File: config.mk
export PLATFORM = ihp-sg13g2
export DESIGN_NAME = score_keeper
export DESIGN_NICKNAME = d
export VERILOG_FILES = /design/src/rtl/score_keeper.sv
export SDC_FILE = /design/constraint.sdc
export NUM_CORES = 1
export LEC_CHECK = 0
export ABC_CLOCK_PERIOD_IN_PS = 1950
export BUFFER_PORTS_ARGS = -buffer_cell sg13g2_buf_2
export CAP_MARGIN = 20
export CELL_PAD_IN_SITES_DETAIL_PLACEMENT = 0
export CELL_PAD_IN_SITES_GLOBAL_PLACEMENT = 1
export CORE_ASPECT_RATIO = 0.6
export CORE_MARGIN = 22
export CORE_UTILIZATION = 48
export CTS_CLUSTER_SIZE = 8
export DETAILED_ROUTE_END_ITERATION = 16
export PLACE_DENSITY = 0.83
export SKIP_CTS_REPAIR_TIMING = 1
export SLEW_MARGIN = 10
export SYNTH_ARGS = -nofsm -noshare
export SYNTH_HDL_FRONTEND = slang
export SYNTH_SLANG_ARGS = --single-unit
File: constraint.sdc
create_clock -name clk -period 1.95 [get_ports clk]
set_clock_uncertainty 0.15 [all_clocks]
set_input_delay 0.2925 -clock clk [delete_from_list [all_inputs] [get_ports clk]]
set_output_delay 0.2925 -clock clk [all_outputs]
set_load 0.05 [all_outputs]
File: src/rtl/score_keeper.sv
// BCD score accumulator: queues scoring events, adds them one BCD digit per cycle, tracks high score.
// Optional extra-life award is built when SCORE_EXTRA_LIFE_EN is defined. MODE encoding: 0 loading, 1 ready, 2 play, 3 fail.
module score_keeper (
   input  logic        clk,
   input  logic        rst,
   input  logic [2:0]  MODE,
   input  logic        clear,
   input  logic        pellet_eaten,
   input  logic        power_eaten,
   input  logic        fruit_eaten,
   input  logic        ghost_eaten,
   output logic [15:0] score,
   output logic [15:0] high_score,
   output logic        busy,
   output logic        drop,
   output logic        extra_life
);

   localparam logic [2:0] GAME_MODE_LOADING = 3'd0;
   localparam logic [2:0] GAME_MODE_READY   = 3'd1;
   localparam logic [2:0] GAME_MODE_FAIL    = 3'd3;

   typedef enum logic [1:0] {StIdle, StLoad, StAdd, StCommit} state_e;

   state_e      state_q, state_d;
   logic [3:0]  flags_q, flags_d;  // {ghost, power, fruit, pellet}
   logic [1:0]  combo_q, combo_d;
   logic [15:0] addend_q, addend_d;
   logic [15:0] acc_q, acc_d;
   logic        carry_q, carry_d;
   logic [1:0]  idx_q, idx_d;
   logic [15:0] score_q, score_d;
   logic [15:0] high_q, high_d;
   logic        commit_q, commit_d;
   logic        drop_q, drop_d;

   logic        play;
   logic [3:0]  ev;
   logic [3:0]  accept;
   logic [3:0]  svc;
   logic [4:0]  dsum;

   always_comb begin
      play   = !(MODE == GAME_MODE_LOADING || MODE == GAME_MODE_READY || MODE == GAME_MODE_FAIL);
      ev     = {ghost_eaten, power_eaten, fruit_eaten, pellet_eaten} & {4{play}};
      accept = ev & ~flags_q;
      dsum   = {1'b0, acc_q[{idx_q, 2'b00} +: 4]} + {1'b0, addend_q[{idx_q, 2'b00} +: 4]}
               + {4'b0000, carry_q};

      state_d  = state_q;
      flags_d  = flags_q | accept;
      combo_d  = combo_q;
      addend_d = addend_q;
      acc_d    = acc_q;
      carry_d  = carry_q;
      idx_d    = idx_q;
      score_d  = score_q;
      commit_d = 1'b0;
      drop_d   = drop_q | (|(ev & flags_q));
      svc      = 4'b0000;

      unique case (state_q)
         StIdle: begin
            if (|flags_d) state_d = StLoad;
         end
         StLoad: begin
            if (flags_q[3]) begin
               svc = 4'b1000;
               unique case (combo_q)
                  2'd0:    addend_d = 16'h0200;
                  2'd1:    addend_d = 16'h0400;
                  2'd2:    addend_d = 16'h0800;
                  default: addend_d = 16'h1600;
               endcase
               if (combo_q != 2'd3) combo_d = combo_q + 2'd1;
            end else if (flags_q[2]) begin
               // Servicing a power pellet also restarts the ghost chain.
               svc      = 4'b0100;
               addend_d = 16'h0050;
               combo_d  = 2'd0;
            end else if (flags_q[1]) begin
               svc      = 4'b0010;
               addend_d = 16'h0100;
            end else begin
               svc      = 4'b0001;
               addend_d = 16'h0010;
            end
            flags_d = (flags_q & ~svc) | accept;
            acc_d   = score_q;
            carry_d = 1'b0;
            idx_d   = 2'd0;
            state_d = StAdd;
         end
         StAdd: begin
            // Adding 6 modulo 16 is the BCD correction for a digit sum above 9.
            if (dsum > 5'd9) begin
               acc_d[{idx_q, 2'b00} +: 4] = dsum[3:0] + 4'd6;
               carry_d = 1'b1;
            end else begin
               acc_d[{idx_q, 2'b00} +: 4] = dsum[3:0];
               carry_d = 1'b0;
            end
            idx_d = idx_q + 2'd1;
            if (idx_q == 2'd3) state_d = StCommit;
         end
         StCommit: begin
            score_d  = carry_q ? 16'h9999 : acc_q;
            commit_d = 1'b1;
            state_d  = StIdle;
         end
      endcase

      if (accept[2]) combo_d = 2'd0;

      if (clear) begin
         state_d  = StIdle;
         flags_d  = 4'b0000;
         combo_d  = 2'd0;
         score_d  = 16'h0000;
         commit_d = 1'b0;
         drop_d   = drop_q;
      end

      high_d = (commit_q && (score_q > high_q)) ? score_q : high_q;
   end

   always_ff @(posedge clk or posedge rst) begin
      if (rst) begin
         state_q  <= StIdle;
         flags_q  <= 4'b0000;
         combo_q  <= 2'd0;
         addend_q <= 16'h0000;
         acc_q    <= 16'h0000;
         carry_q  <= 1'b0;
         idx_q    <= 2'd0;
         score_q  <= 16'h0000;
         high_q   <= 16'h0000;
         commit_q <= 1'b0;
         drop_q   <= 1'b0;
      end else begin
         state_q  <= state_d;
         flags_q  <= flags_d;
         combo_q  <= combo_d;
         addend_q <= addend_d;
         acc_q    <= acc_d;
         carry_q  <= carry_d;
         idx_q    <= idx_d;
         score_q  <= score_d;
         high_q   <= high_d;
         commit_q <= commit_d;
         drop_q   <= drop_d;
      end
   end

   assign score      = score_q;
   assign high_score = high_q;
   assign busy       = (|flags_q) || (state_q != StIdle);
   assign drop       = drop_q;

`ifdef SCORE_EXTRA_LIFE_EN
   logic award_q, award_d;
   logic extra_q, extra_d;

   always_comb begin
      award_d = award_q;
      extra_d = 1'b0;
      if (clear) begin
         award_d = 1'b0;
      end else if (state_q == StCommit && !award_q && score_q[15:12] == 4'd0
                   && score_d[15:12] != 4'd0) begin
         award_d = 1'b1;
         extra_d = 1'b1;
      end
   end

   always_ff @(posedge clk or posedge rst) begin
      if (rst) begin
         award_q <= 1'b0;
         extra_q <= 1'b0;
      end else begin
         award_q <= award_d;
         extra_q <= extra_d;
      end
   end

   assign extra_life = extra_q;
`else
   assign extra_life = 1'b0;
`endif

endmodule

After elaboration in Yosys (flattened, before gate mapping). Index checks and enable logic that the tools add are counted. Widths: inputs -> output; s select.

Register bits after elaboration: 77. Bits in latches: 0. Memory bits (writable): 0. Memory bits (read-only): 0. Input bits: 10. Output and inout port bits: 35. Word-level logic and storage cells: 95. Memories kept: 0.

Add/subtract/negate cells: 6. $mul: 0. Divide/modulo/power cells: 0. Order comparisons: 2. Equal/unequal tests: 12. Shift-type cells: 5. Muxes and demuxes: 32. Bitwise operators: 9. Reduce and logical (&&, ||, !) cells: 18.

Operator list (number): $mux 16 (5); $pmux 13 s3 (1); $bwmux 16 (2); $pmux 16 s2 (1); $shiftx 16x5->4 (2); $shiftx 4x6->16 (2); $mux 2 (10); $mux 9 (2); $and 4x4->4 (4); $gt 16x16->1 (1); $mux 4 (4); $shift 4x6->16 const A (1); $reduce_or 4->1 (3); $eq 2x2->1 const B (4); $not 4->4 (2); $or 4x4->4 (2); $pmux 2 s4 (1); $ne 3x3->1 const B (2); $neg 4->6 (1); $reduce_bool 2->1 (3); $add 4x4->5 (1); $add 5x1->5 (1); $gt 5x4->1 const B (1); $add 2x1->2 const B (2); 20 further kinds (26).

Longest topological paths before layout. Gate-level depths: netlist of run 1.

Depth after elaboration: 11. Gate-level depth with buffers: 11. Depth with buffers taken out: 8.

Worst setup path after synthesis of run 1. Ideal clock, no wire load.

Kind: flip-flop to flip-flop. Start point: register score_q[12] (netlist: score[12]). End point: register high_q[1] (netlist: high_score[1]). Arrival time: 1.695 ns. Slack: -0.019 ns. Stages on the path, launching flop included: 12. Path buffers: 3. Period minus slack after synthesis: 1.969 ns. Cells stage by stage: dfrbpq_1 > buf_4 > xnor2_1 > nand4_1 > or4_1 > nor4_2 > nand4_1 > and3_1 > o21ai_1 > buf_2 > buf_8 > mux2_1.

Cells in the longest elaborated chain, start to end: 2.

RTL lines: start, declared (RTL line 32) `logic [15:0] score_q, score_d;`; start signal, assigned (RTL line 148) `score_q <= score_d;`; $gt 16x16->1 (RTL line 124) `high_d = (commit_q && (score_q > high_q)) ? score_q : high_q;`; $logic_and 1x1->1 (RTL line 124); end signal, assigned (RTL line 149) `high_q <= high_d;`; end, declared (RTL line 33) `logic [15:0] high_q, high_d;`.

Every way passes these cells. A chain may end at the register's enable or synchronous reset.

Final worst setup path of run 1.
Start point: register carry_q. End point: register acc_q[10].

Cells in the longest elaborated chain, start to end: 6. Elaborated cells between the ends (all ways): 9.

RTL lines: start, declared (RTL line 30) `logic carry_q, carry_d;`; start signal, assigned (RTL line 146) `carry_q <= carry_d;`; $add 5x1->5 * (RTL line 48) `+ {4'b0000, carry_q};`; $add 4x3->4 (RTL line 97) `acc_d[{idx_q, 2'b00} +: 4] = dsum[3:0] + 4'd6;`; $shiftx 4x6->16 (RTL line 97); $bwmux 16 (RTL line 97); $mux 16 * (RTL line 96) `if (dsum > 5'd9) begin`; $pmux 16 s2 * (RTL line 62) `unique case (state_q)`; end signal, assigned (RTL line 133) `acc_q <= 16'h0000;`; end signal, assigned (RTL line 145) `acc_q <= acc_d;`; end, declared (RTL line 29) `logic [15:0] acc_q, acc_d;`.

Every way passes the cells marked *; elsewhere a longest branch is shown, timed or not.

==> run summary, run 1 <==
The highest net fanout along the worst path came out at 5. The kind of launch point of the worst setup path is a flop. Counting along the longest clock path gives a buffer depth of 2. The min-delay analysis places its worst path in the category in -> reg. The share of cells above drive strength 1 is 14.7%. The slew at the pin with the worst max-slew slack is 320 ps. The switching power of the nets came out at 1.48 mW. The length of routed Metal4 wiring came out at 219 um.

The die covers 28700 sq um. The detailed router finished its first iteration with 196 violations. The final number of max-transition violations is 0. The later-pin clock latency in the skew report came out at 290 ps. The die boundary height is 140 um.

After routing the design area is 8770 sq um. The run finished, with violations left. The number of endpoints with negative hold slack in the final report came out at 0. In this run the number of H-tree levels came out at 4. Counting stages on the worst path, the most repeated cell is sg13g2_buf_1. The portion of the post-synthesis area used by sequential elements came out at 44.9%. The detailed router placed 3614 vias in this run. The HPWL after detailed placement came out at 12.8 mm. The post-CTS clock slew at the launch and capture registers of the worst setup and hold paths is 30 ps.

The critical path's largest stage delay came out at 210 ps. The sink count of the clock tree is 68. The internal power component is 3.99 mW. The starting density of the core came out at 48.9%. In the routed design, unresolved DRC markers number 0. The switching share of total power is 27.1%. Entering global routing, the biggest net connects 17 pins.

The final net count is 558. The number of synthesis warnings came out at 1. On the critical path, the stage with the largest delay is an instance of sg13g2_dfrbpq_1. The number of synthesized register bits came out at 68. The final total power is 5.48 mW. Walking the worst path, the cells encountered are buf_1 > a21o_1 > a21oi_1 > a221oi_1 > buf_2 > buf_1 > xnor2_1 > a21oi_2 > o21ai_1 > nand3_1 > mux2_1. After detailed routing, the wire length on Metal2 is 7.10 mm. The first global-routing pass estimated 25.0 mm of wire.

Buffers inserted during clock tree synthesis total 17. The minimum clock period after layout came out at 1830 ps. The data arrival time at the worst-slack endpoint is 1860 ps. The area of the core is 15200 sq um.

The final clock period utilization by the worst path came out at 93.8%. The number of antenna violations at the first check in global routing came out at 0. The number of global-route vias before repair is 3773. Across the placement rows, the number of tap cells is 0.

The sequential group share of total power came out at 42.1%. Across the run, the number of max-cap violations was 0. The detail route stage leaves a number of antenna-violating nets equal to 0. Counting the fill cells in the layout gives 800.

Routability-driven placement finished with a final weighted congestion of 0.523. The root buffer cell chosen for the clock tree is sg13g2_buf_8. The TritonCTS clock tree is done.

After global routing the overflow that remains totals 0. Synthesis handed over a netlist of 459 instances. The leakage power summed over all cells came out at 457 nW. The total number of placement rows came out at 25. The number of top-level pins came out at 45.

In the layout the commonest cells are sg13g2_dfrbpq_1, sg13g2_buf_1, sg13g2_buf_2. The total inserted antenna cells came out at 0. The max-fanout violation count is 1. The power density over the cells is 625 nW/um^2.

Setup repair after global routing could not meet its margin everywhere. The maximum resistive drop on vdd is 0.00958 V. Global routing consumed, over all layers together, 7.70% of the routing resources. Timing would allow up to 547 MHz.

The routed wire length on Metal3 came out at 8.94 mm. The distinct cell type count of the synthesized netlist came out at 38. The worst pin sits at a relative slew slack of 87.2%. The share of total power dissipated in combinational logic is 25.7%. STA classifies the critical path endpoint as a flop.

The netlist area before placement came out at 7410 sq um. At the worst endpoint, the required time is 1980 ps. The final reports fail on max-fanout violations. The non-filler instance count after layout is 558. The synthesized area divided by synthesized cell count is 16.1 sq um. The kind of critical path is reg -> reg. Synthesis produced a netlist with a net count of 469.

The count of buffers inserted at the top-level ports came out at 43. The average detailed-routed wire length per instance is 29.1 um. The portion of total power attributed to the clock network is 32.2%. The number of placed instances with taps included came out at 525. In this run the top signal layer used is Metal5. For this run, the detailed router's first-pass iteration total came to 4. The share of the core filled with cells is 57.9%.

The via-per-instance ratio is 6.48. Relative to the synthesized area, the layout overhead comes to 18.4%. The instance area at placement is 7880 sq um. The wire length reported by the detailed router came out at 16.3 mm. Setup violations remaining at the end of the flow were counted as 0. From left edge to right edge, the die measures 204 um. Leaving out fill and tap cells, the most frequent cell in the layout is sg13g2_dfrbpq_1.
## worst max-delay path, delay by kind of cell, from the launching register on
kind	cells	cell delay, ps
AO/OA/AOI/OAI	5	540
XOR/XNOR	1	210
buffers and inverters	3	350
flip-flops	1	210
multiplexers	1	130
AND/OR/NAND/NOR	1	130
## layout make-up
class	instances	area, sq um	share of cell area (%)
inverter	17	92.5	1.05
tie	1	7.26	0.0827
multi-input combinational	339	3630	41.4
timing repair buffer	104	882	10.1
clock inverter	12	65.3	0.745
sequential	68	3340	38.1
clock buffer	17	749	8.54
## metal layers
layer	GRT usage, %	up-vias
Metal5	0	-
Metal4	0	2
Metal3	15.4	51
Metal2	15.3	1700
Metal1	-	1861
## cell usage after synthesis
cell	count	area share [%]
sg13g2_dfrbpq_1	68	45
sg13g2_o21ai_1	38	4.7
sg13g2_nand2_1	37	3.6
sg13g2_a21oi_1	35	4.3
sg13g2_nor2_1	31	3.0
sg13g2_buf_1	24	2.4
sg13g2_mux2_1	24	5.9
sg13g2_nor3_1	23	2.8
sg13g2_a22oi_1	20	2.9
sg13g2_nand2b_1	20	2.4
sg13g2_inv_1	17	1.2
sg13g2_nand3_1	12	1.5
sg13g2_nand3b_1	12	2.1
sg13g2_nor2b_1	12	1.5
sg13g2_xnor2_1	11	2.2
sg13g2_and2_1	10	1.2
sg13g2_a21o_1	8	1.4
sg13g2_xor2_1	6	1.2
sg13g2_buf_8	5	1.6
sg13g2_nand4_1	5	0.73
sg13g2_nor4_1	5	0.73
sg13g2_a221oi_1	4	0.78
sg13g2_mux4_1	4	2.1
sg13g2_or4_1	4	0.78
sg13g2_and3_1	3	0.51
sg13g2_buf_2	3	0.37
sg13g2_or3_1	3	0.51
sg13g2_and4_1	2	0.39
sg13g2_buf_4	2	0.39
sg13g2_nor2b_2	2	0.34
sg13g2_or2_1	2	0.24
sg13g2_a21o_2	1	0.20
sg13g2_a21oi_2	1	0.20
sg13g2_mux2_2	1	0.27
sg13g2_nor3_2	1	0.22
sg13g2_nor4_2	1	0.29
sg13g2_or2_2	1	0.15
sg13g2_tielo	1	0.098
## power groups by stage
stage | Combinational [mW] | Sequential [mW] | Clock [mW]
after global placement | 1.33 | 2.31 | 0
final | 1.41 | 2.31 | 1.76
after global routing | 1.51 | 2.33 | 1.83
after CTS | 1.36 | 2.30 | 1.77
after detailed placement | 1.35 | 2.32 | 0
after floorplan | 0.995 | 2.35 | 0
## cell families (layout without fill, tap and decap cells)
| logic type | count (synthesis) | count (layout) | synth area share [%] |
|---|---|---|---|
| simple gates | 186 | 186 | 23.1 |
| xor+xnor | 17 | 17 | 3.33 |
| other cells | 1 | 1 | 0.0979 |
| buf+inv | 51 | 150 | 5.95 |
| mux | 29 | 29 | 8.20 |
| flops | 68 | 68 | 44.9 |
| compound gates | 107 | 107 | 14.4 |
## sequential cells by signal, indices dropped and copies added (netlist names)
name / cells
score: 16
flags_q: 4
carry_q: 1
addend_q: 7
idx_q: 2
high_score: 16
commit_q: 1
state_q: 2
acc_q: 16
combo_q: 2
drop: 1
## metrics by stage
stage	hold WS, ps	TNS [ps]	setup slack (ps)
global route	10.6	-143	-21.0
global placement	148	-134	-18.3
floorplan	122	0	2.79
CTS	-2.82	-421	-48.6
detailed placement	145	-380	-48.6
finish	20.2	0	121
## worst paths after layout
check	startpoint	to	slack [ps]	depth (start not counted)
min reg2reg	addend_q[10]$_DFFE_PP0P_	addend_q[10]$_DFFE_PP0P_	150	2
max	carry_q$_DFFE_PP0P_	acc_q[10]$_DFFE_PP0P_	120	11
max in group asynchronous	rst	addend_q[11]$_DFFE_PP0P_	980	4
min in group asynchronous	rst	high_score[13]$_DFFE_PP0P_	190	2
max reg2reg	carry_q$_DFFE_PP0P_	acc_q[10]$_DFFE_PP0P_	120	11
min	clear	flags_q[0]$_DFF_PP0_	20	2
Note: power is estimated with default switching activity, not from simulation.
==> run 2, diff against run 1 <==
ABC_CLOCK_PERIOD_IN_PS = 1700   (was 1950)
clock period = 1.7 ns   (was 1.95 ns; I/O delays follow)
==> run 2 against run 1 <==
Flip-flop and latch count is the same. Highest routed layer is now Metal4. Power grew 22%. Die area is the same. Global-route usage grew 0.67 points. The flow finishes with violations (max-fanout violations, negative setup slack).
==> run summary, run 2 (same netlist as run 1, synthesis figures left out) <==
The library cell used most frequently in the layout, excluding fill and tap cells, is sg13g2_buf_1. The number of top-level pins came out at 45 (unchanged). The endpoint identified for the worst register-to-register timing path is high_score[15]$_DFFE_PP0P_. The final setup violation count is 26 (+26). The average detailed-routed wire length per instance came out at 29.4 um (+1.0%). The wire length reported by the detailed router is 18.4 mm (+13%). The slew at the pin with the worst max-slew slack is 381 ps (+60.1 ps).

The final global-route overflow total came to 0 (unchanged). The residual antenna-violating net count after detailed routing was 0 (unchanged). The total number of placement rows is 25 (unchanged). The critical path in this run is classified as reg -> reg. TritonCTS built the clock tree.

The worst-case register-to-register setup slack was -190 ps (-310 ps). The via-per-instance ratio is 6.35 (-2.0%). The post-route cell area is 9460 sq um (+7.9%). The final total power came to 6.66 mW (+22%).

The width of the die is 204 um (unchanged). The count of buffers inserted at the top-level ports came out at 43 (unchanged). The number of endpoints with negative hold slack in the final report came out at 0 (unchanged). The maximum clock path buffer count came out at 2 (unchanged). The number of global-route vias before repair is 3992 (+5.8%). The headroom to the max-slew limit came out at 84.8% (-2.4 points). Following the worst setup path forward leads to its endpoint at high_score[15]$_DFFE_PP0P_. The number of tap cells added at floorplan came out at 0 (unchanged).

The kind of launch point of the worst setup path is a flop. The largest net degree at the start of global routing came out at 17 (unchanged). The worst-case hold slack came out at 18.2 ps (-2.05 ps). Tracing the worst setup path back leads to its startpoint at score[9]$_DFFE_PP0P_. The maximum frequency from static timing analysis is 530 MHz (-3.1%). The final weighted congestion in routability-driven placement is 0.518 (-0.86%).

The library cells used most frequently in the layout, excluding fill and tap cells, are sg13g2_buf_1, sg13g2_dfrbpq_1, sg13g2_buf_2. The first-pass detailed-route iteration total is 4 (unchanged). The max-fanout violation count is 1 (unchanged).

The data arrival time at the worst-slack endpoint is 1900 ps (+40 ps). The power density over the cells is 704 nW/um^2 (+13%). The maximum resistive drop on vdd is 0.0106 V (+10%). The flow ran to the end, but the final reports show violations. The first-pass GRT wire length is 27.3 mm (+9.3%). The final number of max-transition violations came out at 0 (unchanged).

The die boundary height came out at 140 um (unchanged). The number of antenna violations at the first check in global routing came out at 0 (unchanged). The CTS H-tree depth came out at 4 (unchanged). The global-route usage over all layers came out at 8.38% (+0.67 points).

The die area came out at 28700 sq um (unchanged). The required time reported for the critical path endpoint is 1720 ps (-260 ps). The HPWL after detailed placement is 14.0 mm (+9.3%). The final net count came out at 625 (+12%). The max-cap violation count came out at 0 (unchanged).

The depth of the most critical reg-to-reg path is 9 (-2). The worst hold path belongs to the class in -> reg. The share of cells above drive strength 1 came out at 18.9% (+4.2 points).

The final clock period utilization by the worst path is 111% (+17 points). The tree is rooted in a sg13g2_buf_8. The number of violations reported at the end of detailed-routing iteration 0 came out at 252 (+29%). The startpoint identified for the worst register-to-register timing path is score[9]$_DFFE_PP0P_. The area of the core came out at 15200 sq um (unchanged).

Setup repair after global routing could not meet its margin everywhere. The later-pin clock latency in the skew report came out at 300 ps (about the same). The total CTS buffers came out at 17 (unchanged). The leakage power summed over all cells is 421 nW (-7.8%). The worst-case setup slack after placement is -141 ps (-92.1 ps). The starting density of the core is 48.9% (unchanged). The number of remaining DRC errors is 0 (unchanged). The share of the core filled with cells is 62.5% (+4.6 points). The checks that failed: max-fanout violations, negative setup slack. The minimum clock period after layout is 1890 ps (+58.5 ps). The total inserted antenna cells came out at 0 (unchanged).

The minimum setup slack in the final design is -188 ps (-309 ps). The sink count of the clock tree is 68 (unchanged). The instance area at placement came out at 8300 sq um (+5.3%). The overall via count from detail_route was 3969 (+9.8%). The highest net fanout along the worst path came out at 8 (+3).

The post-CTS clock slew at the launch and capture registers of the worst setup and hold paths is 30 ps (about the same). The worst setup path is captured at a flop. The area growth from synthesis to layout came out at 27.7%.
-- run 2: worst max-delay path: stages, from the launching register on --
cell and delay, ps:
sg13g2_dfrbpq_1 180, sg13g2_xnor2_1 120, sg13g2_nand4_1 160, sg13g2_or4_1 290, sg13g2_nor4_2 200, sg13g2_nand4_1 120
sg13g2_and3_1 110, sg13g2_o21ai_1 60, sg13g2_buf_4 180, sg13g2_mux2_1 180
-- run 2: cell type report --
| class | count | area (sq um) |
|---|---|---|
| clock inverters | 12 | 65.3 |
| flip-flops and latches | 68 | 3350 |
| fillers | 792 | 5690 |
| inverters | 17 | 94.3 |
| multi-input cells | 339 | 3710 |
| tie cells | 1 | 7.26 |
| repair buffers | 171 | 1490 |
| clock buffers | 17 | 749 |
-- run 2: metrics by stage --
stage          instances  setup TNS (ps)
2_1_floorplan        459           -2230
3_3_place_gp         578           -1780
3_5_place_dp         578           -2750
4_1_cts              607           -3810
5_1_grt              625           -6270
6_report             625           -3350
-- run 2: worst min-delay path by stage --
| stage | depth (start not counted) | to | slack [ps] | from |
|---|---|---|---|---|
| 2_1_floorplan | 2 | addend_q[11]$_DFFE_PP0P_ | 120 | addend_q[11]$_DFFE_PP0P_ |
| 3_3_place_gp | 1 | drop$_DFFE_PP0N_ | 150 | drop$_DFFE_PP0N_ |
| 3_5_place_dp | 2 | addend_q[10]$_DFFE_PP0P_ | 140 | addend_q[10]$_DFFE_PP0P_ |
| 4_1_cts | 2 | score[5]$_DFFE_PP0P_ | -40 | clear |
| 5_1_grt | 3 | flags_q[0]$_DFF_PP0_ | 5 | pellet_eaten |
| 6_report | 3 | flags_q[0]$_DFF_PP0_ | 20 | pellet_eaten |
-- run 2: power by group --
part           switching [mW]  internal [mW]  total (mW)
clock network           0.612           1.43        2.04
registers               0.158           2.48        2.64
logic                    1.10          0.882        1.98
-- run 2: layer usage --
layer | routed length [um] | GRT usage [%] | share of wire (%) | vias to the layer above
Metal3 | 9230 | 15.4 | 50 | 109
Metal1 | - | - | - | 2002
Metal4 | 574 | 0.142 | 3.1 | 0
Metal5 | 0 | 0 | 0 | -
Metal2 | 8600 | 18.3 | 47 | 1858
==> run 3, diff against run 2 <==
CORE_UTILIZATION = 38   (was 48)
PLACE_DENSITY = 0.68   (was 0.83)
==> run 3 against run 2 <==
The run still ends with max-fanout violations, negative setup slack unresolved. Routed wire length shrank 3.0%. Setup slack better by 82 ps. Clock power about the same. Register-to-register slack gained 80 ps. Die area rose by 19%. Critical path depth up 2. Power barely moved. Combinational power rose by 3%. Flip-flop and latch count unchanged. Global-route usage fell by 1.3 points. Critical path type unchanged.
==> run summary, run 3 (same netlist as run 1, synthesis figures left out) <==
The final setup violation count came out at 26 (unchanged). The post-route cell area was 9480 sq um (+0.15%). The total CTS buffers came out at 17 (unchanged). The number of placed instances with taps included is 585 (+1.2%). The minimum setup slack in the final design was -105 ps (+82.3 ps). The max-cap violation count is 0 (unchanged). The required time reported for the critical path endpoint came to 1710 ps (about the same).

The worst hold path begins at pellet_eaten. The area growth from synthesis to layout is 27.9%. For hold timing, the worst endpoint is flags_q[0]$_DFF_PP0_. The critical path goes through buf_1 > a21o_1 > o21ai_1 > a221oi_1 > buf_2 > xnor2_1 > buf_2 > buf_2 > nor2_2 > or3_1 > o21ai_1. The share of the core filled with cells came out at 49.8% (-13 points). The number of violations reported at the end of detailed-routing iteration 0 is 177 (-30%). The count of buffers inserted at the top-level ports was 43 (unchanged). The via-per-instance ratio came out at 6.09 (-4.1%).

The global-route usage over all layers is 7.05% (-1.3 points). The length of routed Metal4 wiring is 183 um (-68%). The highest layer touched by signal routing is Metal5.

TritonCTS built the clock tree. The HPWL after detailed placement came out at 14.0 mm (+0.14%). The critical path's largest stage delay is 220 ps (-70 ps).

The number of antenna violations at the first check in global routing came out at 0 (unchanged). The leakage power summed over all cells is 658 nW (+56%). The cell count of the worst hold path came to 3 (unchanged). Leaving out fill and tap cells, the most frequent cell in the layout is sg13g2_buf_1. The starting density of the core came out at 38.9% (-10 points).

The average detailed-routed wire length per instance came out at 28.2 um (-4.1%). The path class of the tightest hold or removal check is in -> reg. The kind of launch point of the worst setup path is a flop. The highest net fanout along the worst path is 7 (-1). The instance area at placement is 8420 sq um (+1.4%). The number of tap cells added at floorplan was 0 (unchanged). The tree is rooted in a sg13g2_buf_8. The later-pin clock latency in the skew report came out at 300 ps (about the same). Leaving out fill and tap cells, the most frequent cells in the layout are sg13g2_buf_1, sg13g2_dfrbpq_1, sg13g2_buf_2. The first-pass GRT wire length was 27.7 mm (+1.3%). STA classifies the critical path endpoint as a flop. The maximum frequency from static timing analysis came out at 554 MHz (+4.6%). The final total power is 6.67 mW (about the same).

The data arrival time at the worst-slack endpoint came out at 1810 ps (-90 ps). The final number of max-transition violations is 0 (unchanged). The non-filler instance count after layout is 632 (+1.1%). The area of the core is 19100 sq um (+26%). The number of endpoints with negative hold slack in the final report is 0 (unchanged). The die area came out at 34100 sq um (+19%). The sink count of the clock tree is 68 (unchanged). The width of the die is 224 um (+9.7%).

The share of cells above drive strength 1 came out at 18.2% (-0.68 points). The checks that failed: max-fanout violations, negative setup slack. The worst-case register-to-register setup slack is -110 ps (+80 ps). The worst-case hold slack came out at 30.7 ps (+12.6 ps). The slew at the pin with the worst max-slew slack came out at 306 ps (-74.6 ps). The residual antenna-violating net count after detailed routing came out at 0 (unchanged). Among all stages on the critical path, the largest delay is contributed by sg13g2_or3_1. The routed wire length on Metal3 is 9.57 mm (+3.7%). By instance count, the cell type seen most on the critical path is sg13g2_buf_2. The kind of critical path is reg -> reg. The final global-route overflow total came out at 0 (unchanged).

The flow ran to the end, but the final reports show violations. The maximum clock path buffer count is 2 (unchanged). The final weighted congestion in routability-driven placement came out at 0.497 (-4.1%).

The total inserted antenna cells came out at 0 (unchanged). The wire length reported by the detailed router is 17.8 mm (-3.0%). Setup repair after global routing could not meet its margin everywhere. The start of the worst register-to-register path is carry_q$_DFFE_PP0P_.

The die boundary height came out at 152 um (+8.5%). The final clock period utilization by the worst path came out at 106% (-4.8 points). The number of global-route vias before repair was 4103 (+2.8%). The post-CTS clock slew at the launch and capture registers of the worst setup and hold paths was 30 ps (about the same). In this run the critical register-to-register path is captured at acc_q[9]$_DFFE_PP0P_.

The sum of negative setup slack was -1660 ps (+1690 ps). The power density over the cells came out at 703 nW/um^2 (about the same). The max-fanout violation count came to 1 (unchanged). The maximum resistive drop on vdd was 0.0173 V (+63%). The number of remaining DRC errors is 0 (unchanged).

The worst-case setup slack after placement came out at -111 ps (+29.7 ps). The number of top-level pins is 45 (unchanged). The largest net degree at the start of global routing came out at 17 (unchanged).

The first-pass detailed-route iteration total came out at 4 (unchanged). The final net count came out at 632 (+1.1%). The minimum clock period after layout is 1810 ps (-82.3 ps). The headroom to the max-slew limit is 87.8% (+3.0 points).

The overall via count from detail_route is 3849 (-3.0%). The depth of the most critical reg-to-reg path is 11 (+2). The detailed-routing wirelength on Metal2 came out at 8.06 mm (-6.3%). The total number of placement rows is 28 (+12%). The CTS H-tree depth is 4 (unchanged).
==> run 3: cell count changes in the layout (fill, tap and decap cells not counted) <==
| cell | delta |
|---|---|
| sg13g2_nand2b_1 | +1 |
| sg13g2_nand2b_2 | -1 |
| sg13g2_buf_1 | +6 |
| sg13g2_buf_2 | +2 |
| sg13g2_inv_1 | -1 |
| sg13g2_buf_8 | -2 |
| sg13g2_dfrbpq_2 | -3 |
| sg13g2_buf_4 | +1 |
| sg13g2_a21oi_1 | +1 |
| sg13g2_a21oi_2 | -1 |
| sg13g2_inv_2 | +1 |
| sg13g2_dfrbpq_1 | +3 |
==> run 3: worst max-delay path by stage <==
stage                          startpoint                        end  slack, ps
floorplan           score[12]$_DFFE_PP0P_  high_score[1]$_DFFE_PP0P_       -170
global placement     idx_q[1]$_DFFE_PP0P_      acc_q[11]$_DFFE_PP0P_       -120
detailed placement    carry_q$_DFFE_PP0P_      acc_q[11]$_DFFE_PP0P_       -110
CTS                  idx_q[1]$_DFFE_PP0P_        carry_q$_DFFE_PP0P_       -130
global route         acc_q[8]$_DFFE_PP0P_       acc_q[9]$_DFFE_PP0P_       -250
finish                carry_q$_DFFE_PP0P_       acc_q[9]$_DFFE_PP0P_       -110
==> run 3: final cells by class <==
type	count	area, sq um
fill	1112	9570
tie	1	7.26
clock inverter	12	65.3
multi-input combinational	339	3700
timing repair buffer	178	1520
clock buffer	17	749
inverter	17	96.2
sequential	68	3340
==> run 3: per-layer routing <==
| layer | vias to the layer above | track usage (%) |
|---|---|---|
| Metal5 | - | 0 |
| Metal4 | 4 | 0 |
| Metal3 | 57 | 14.0 |
| Metal2 | 1770 | 14.1 |
| Metal1 | 2018 | - |
==> run 3: report_power, final <==
part	internal, mW	switching, mW
combinational	0.924	1.11
sequential	2.47	0.127
clock	1.43	0.603
total	4.83	1.84
==> run 3: worst max-delay path: cells and delay by family, from the launching register on <==
| kind | cells | cell delay (ps) |
|---|---|---|
| flip-flops | 1 | 210 |
| AO/OA/AOI/OAI | 4 | 410 |
| buffers and inverters | 4 | 460 |
| AND/OR/NAND/NOR | 2 | 260 |
| XOR/XNOR | 1 | 190 |
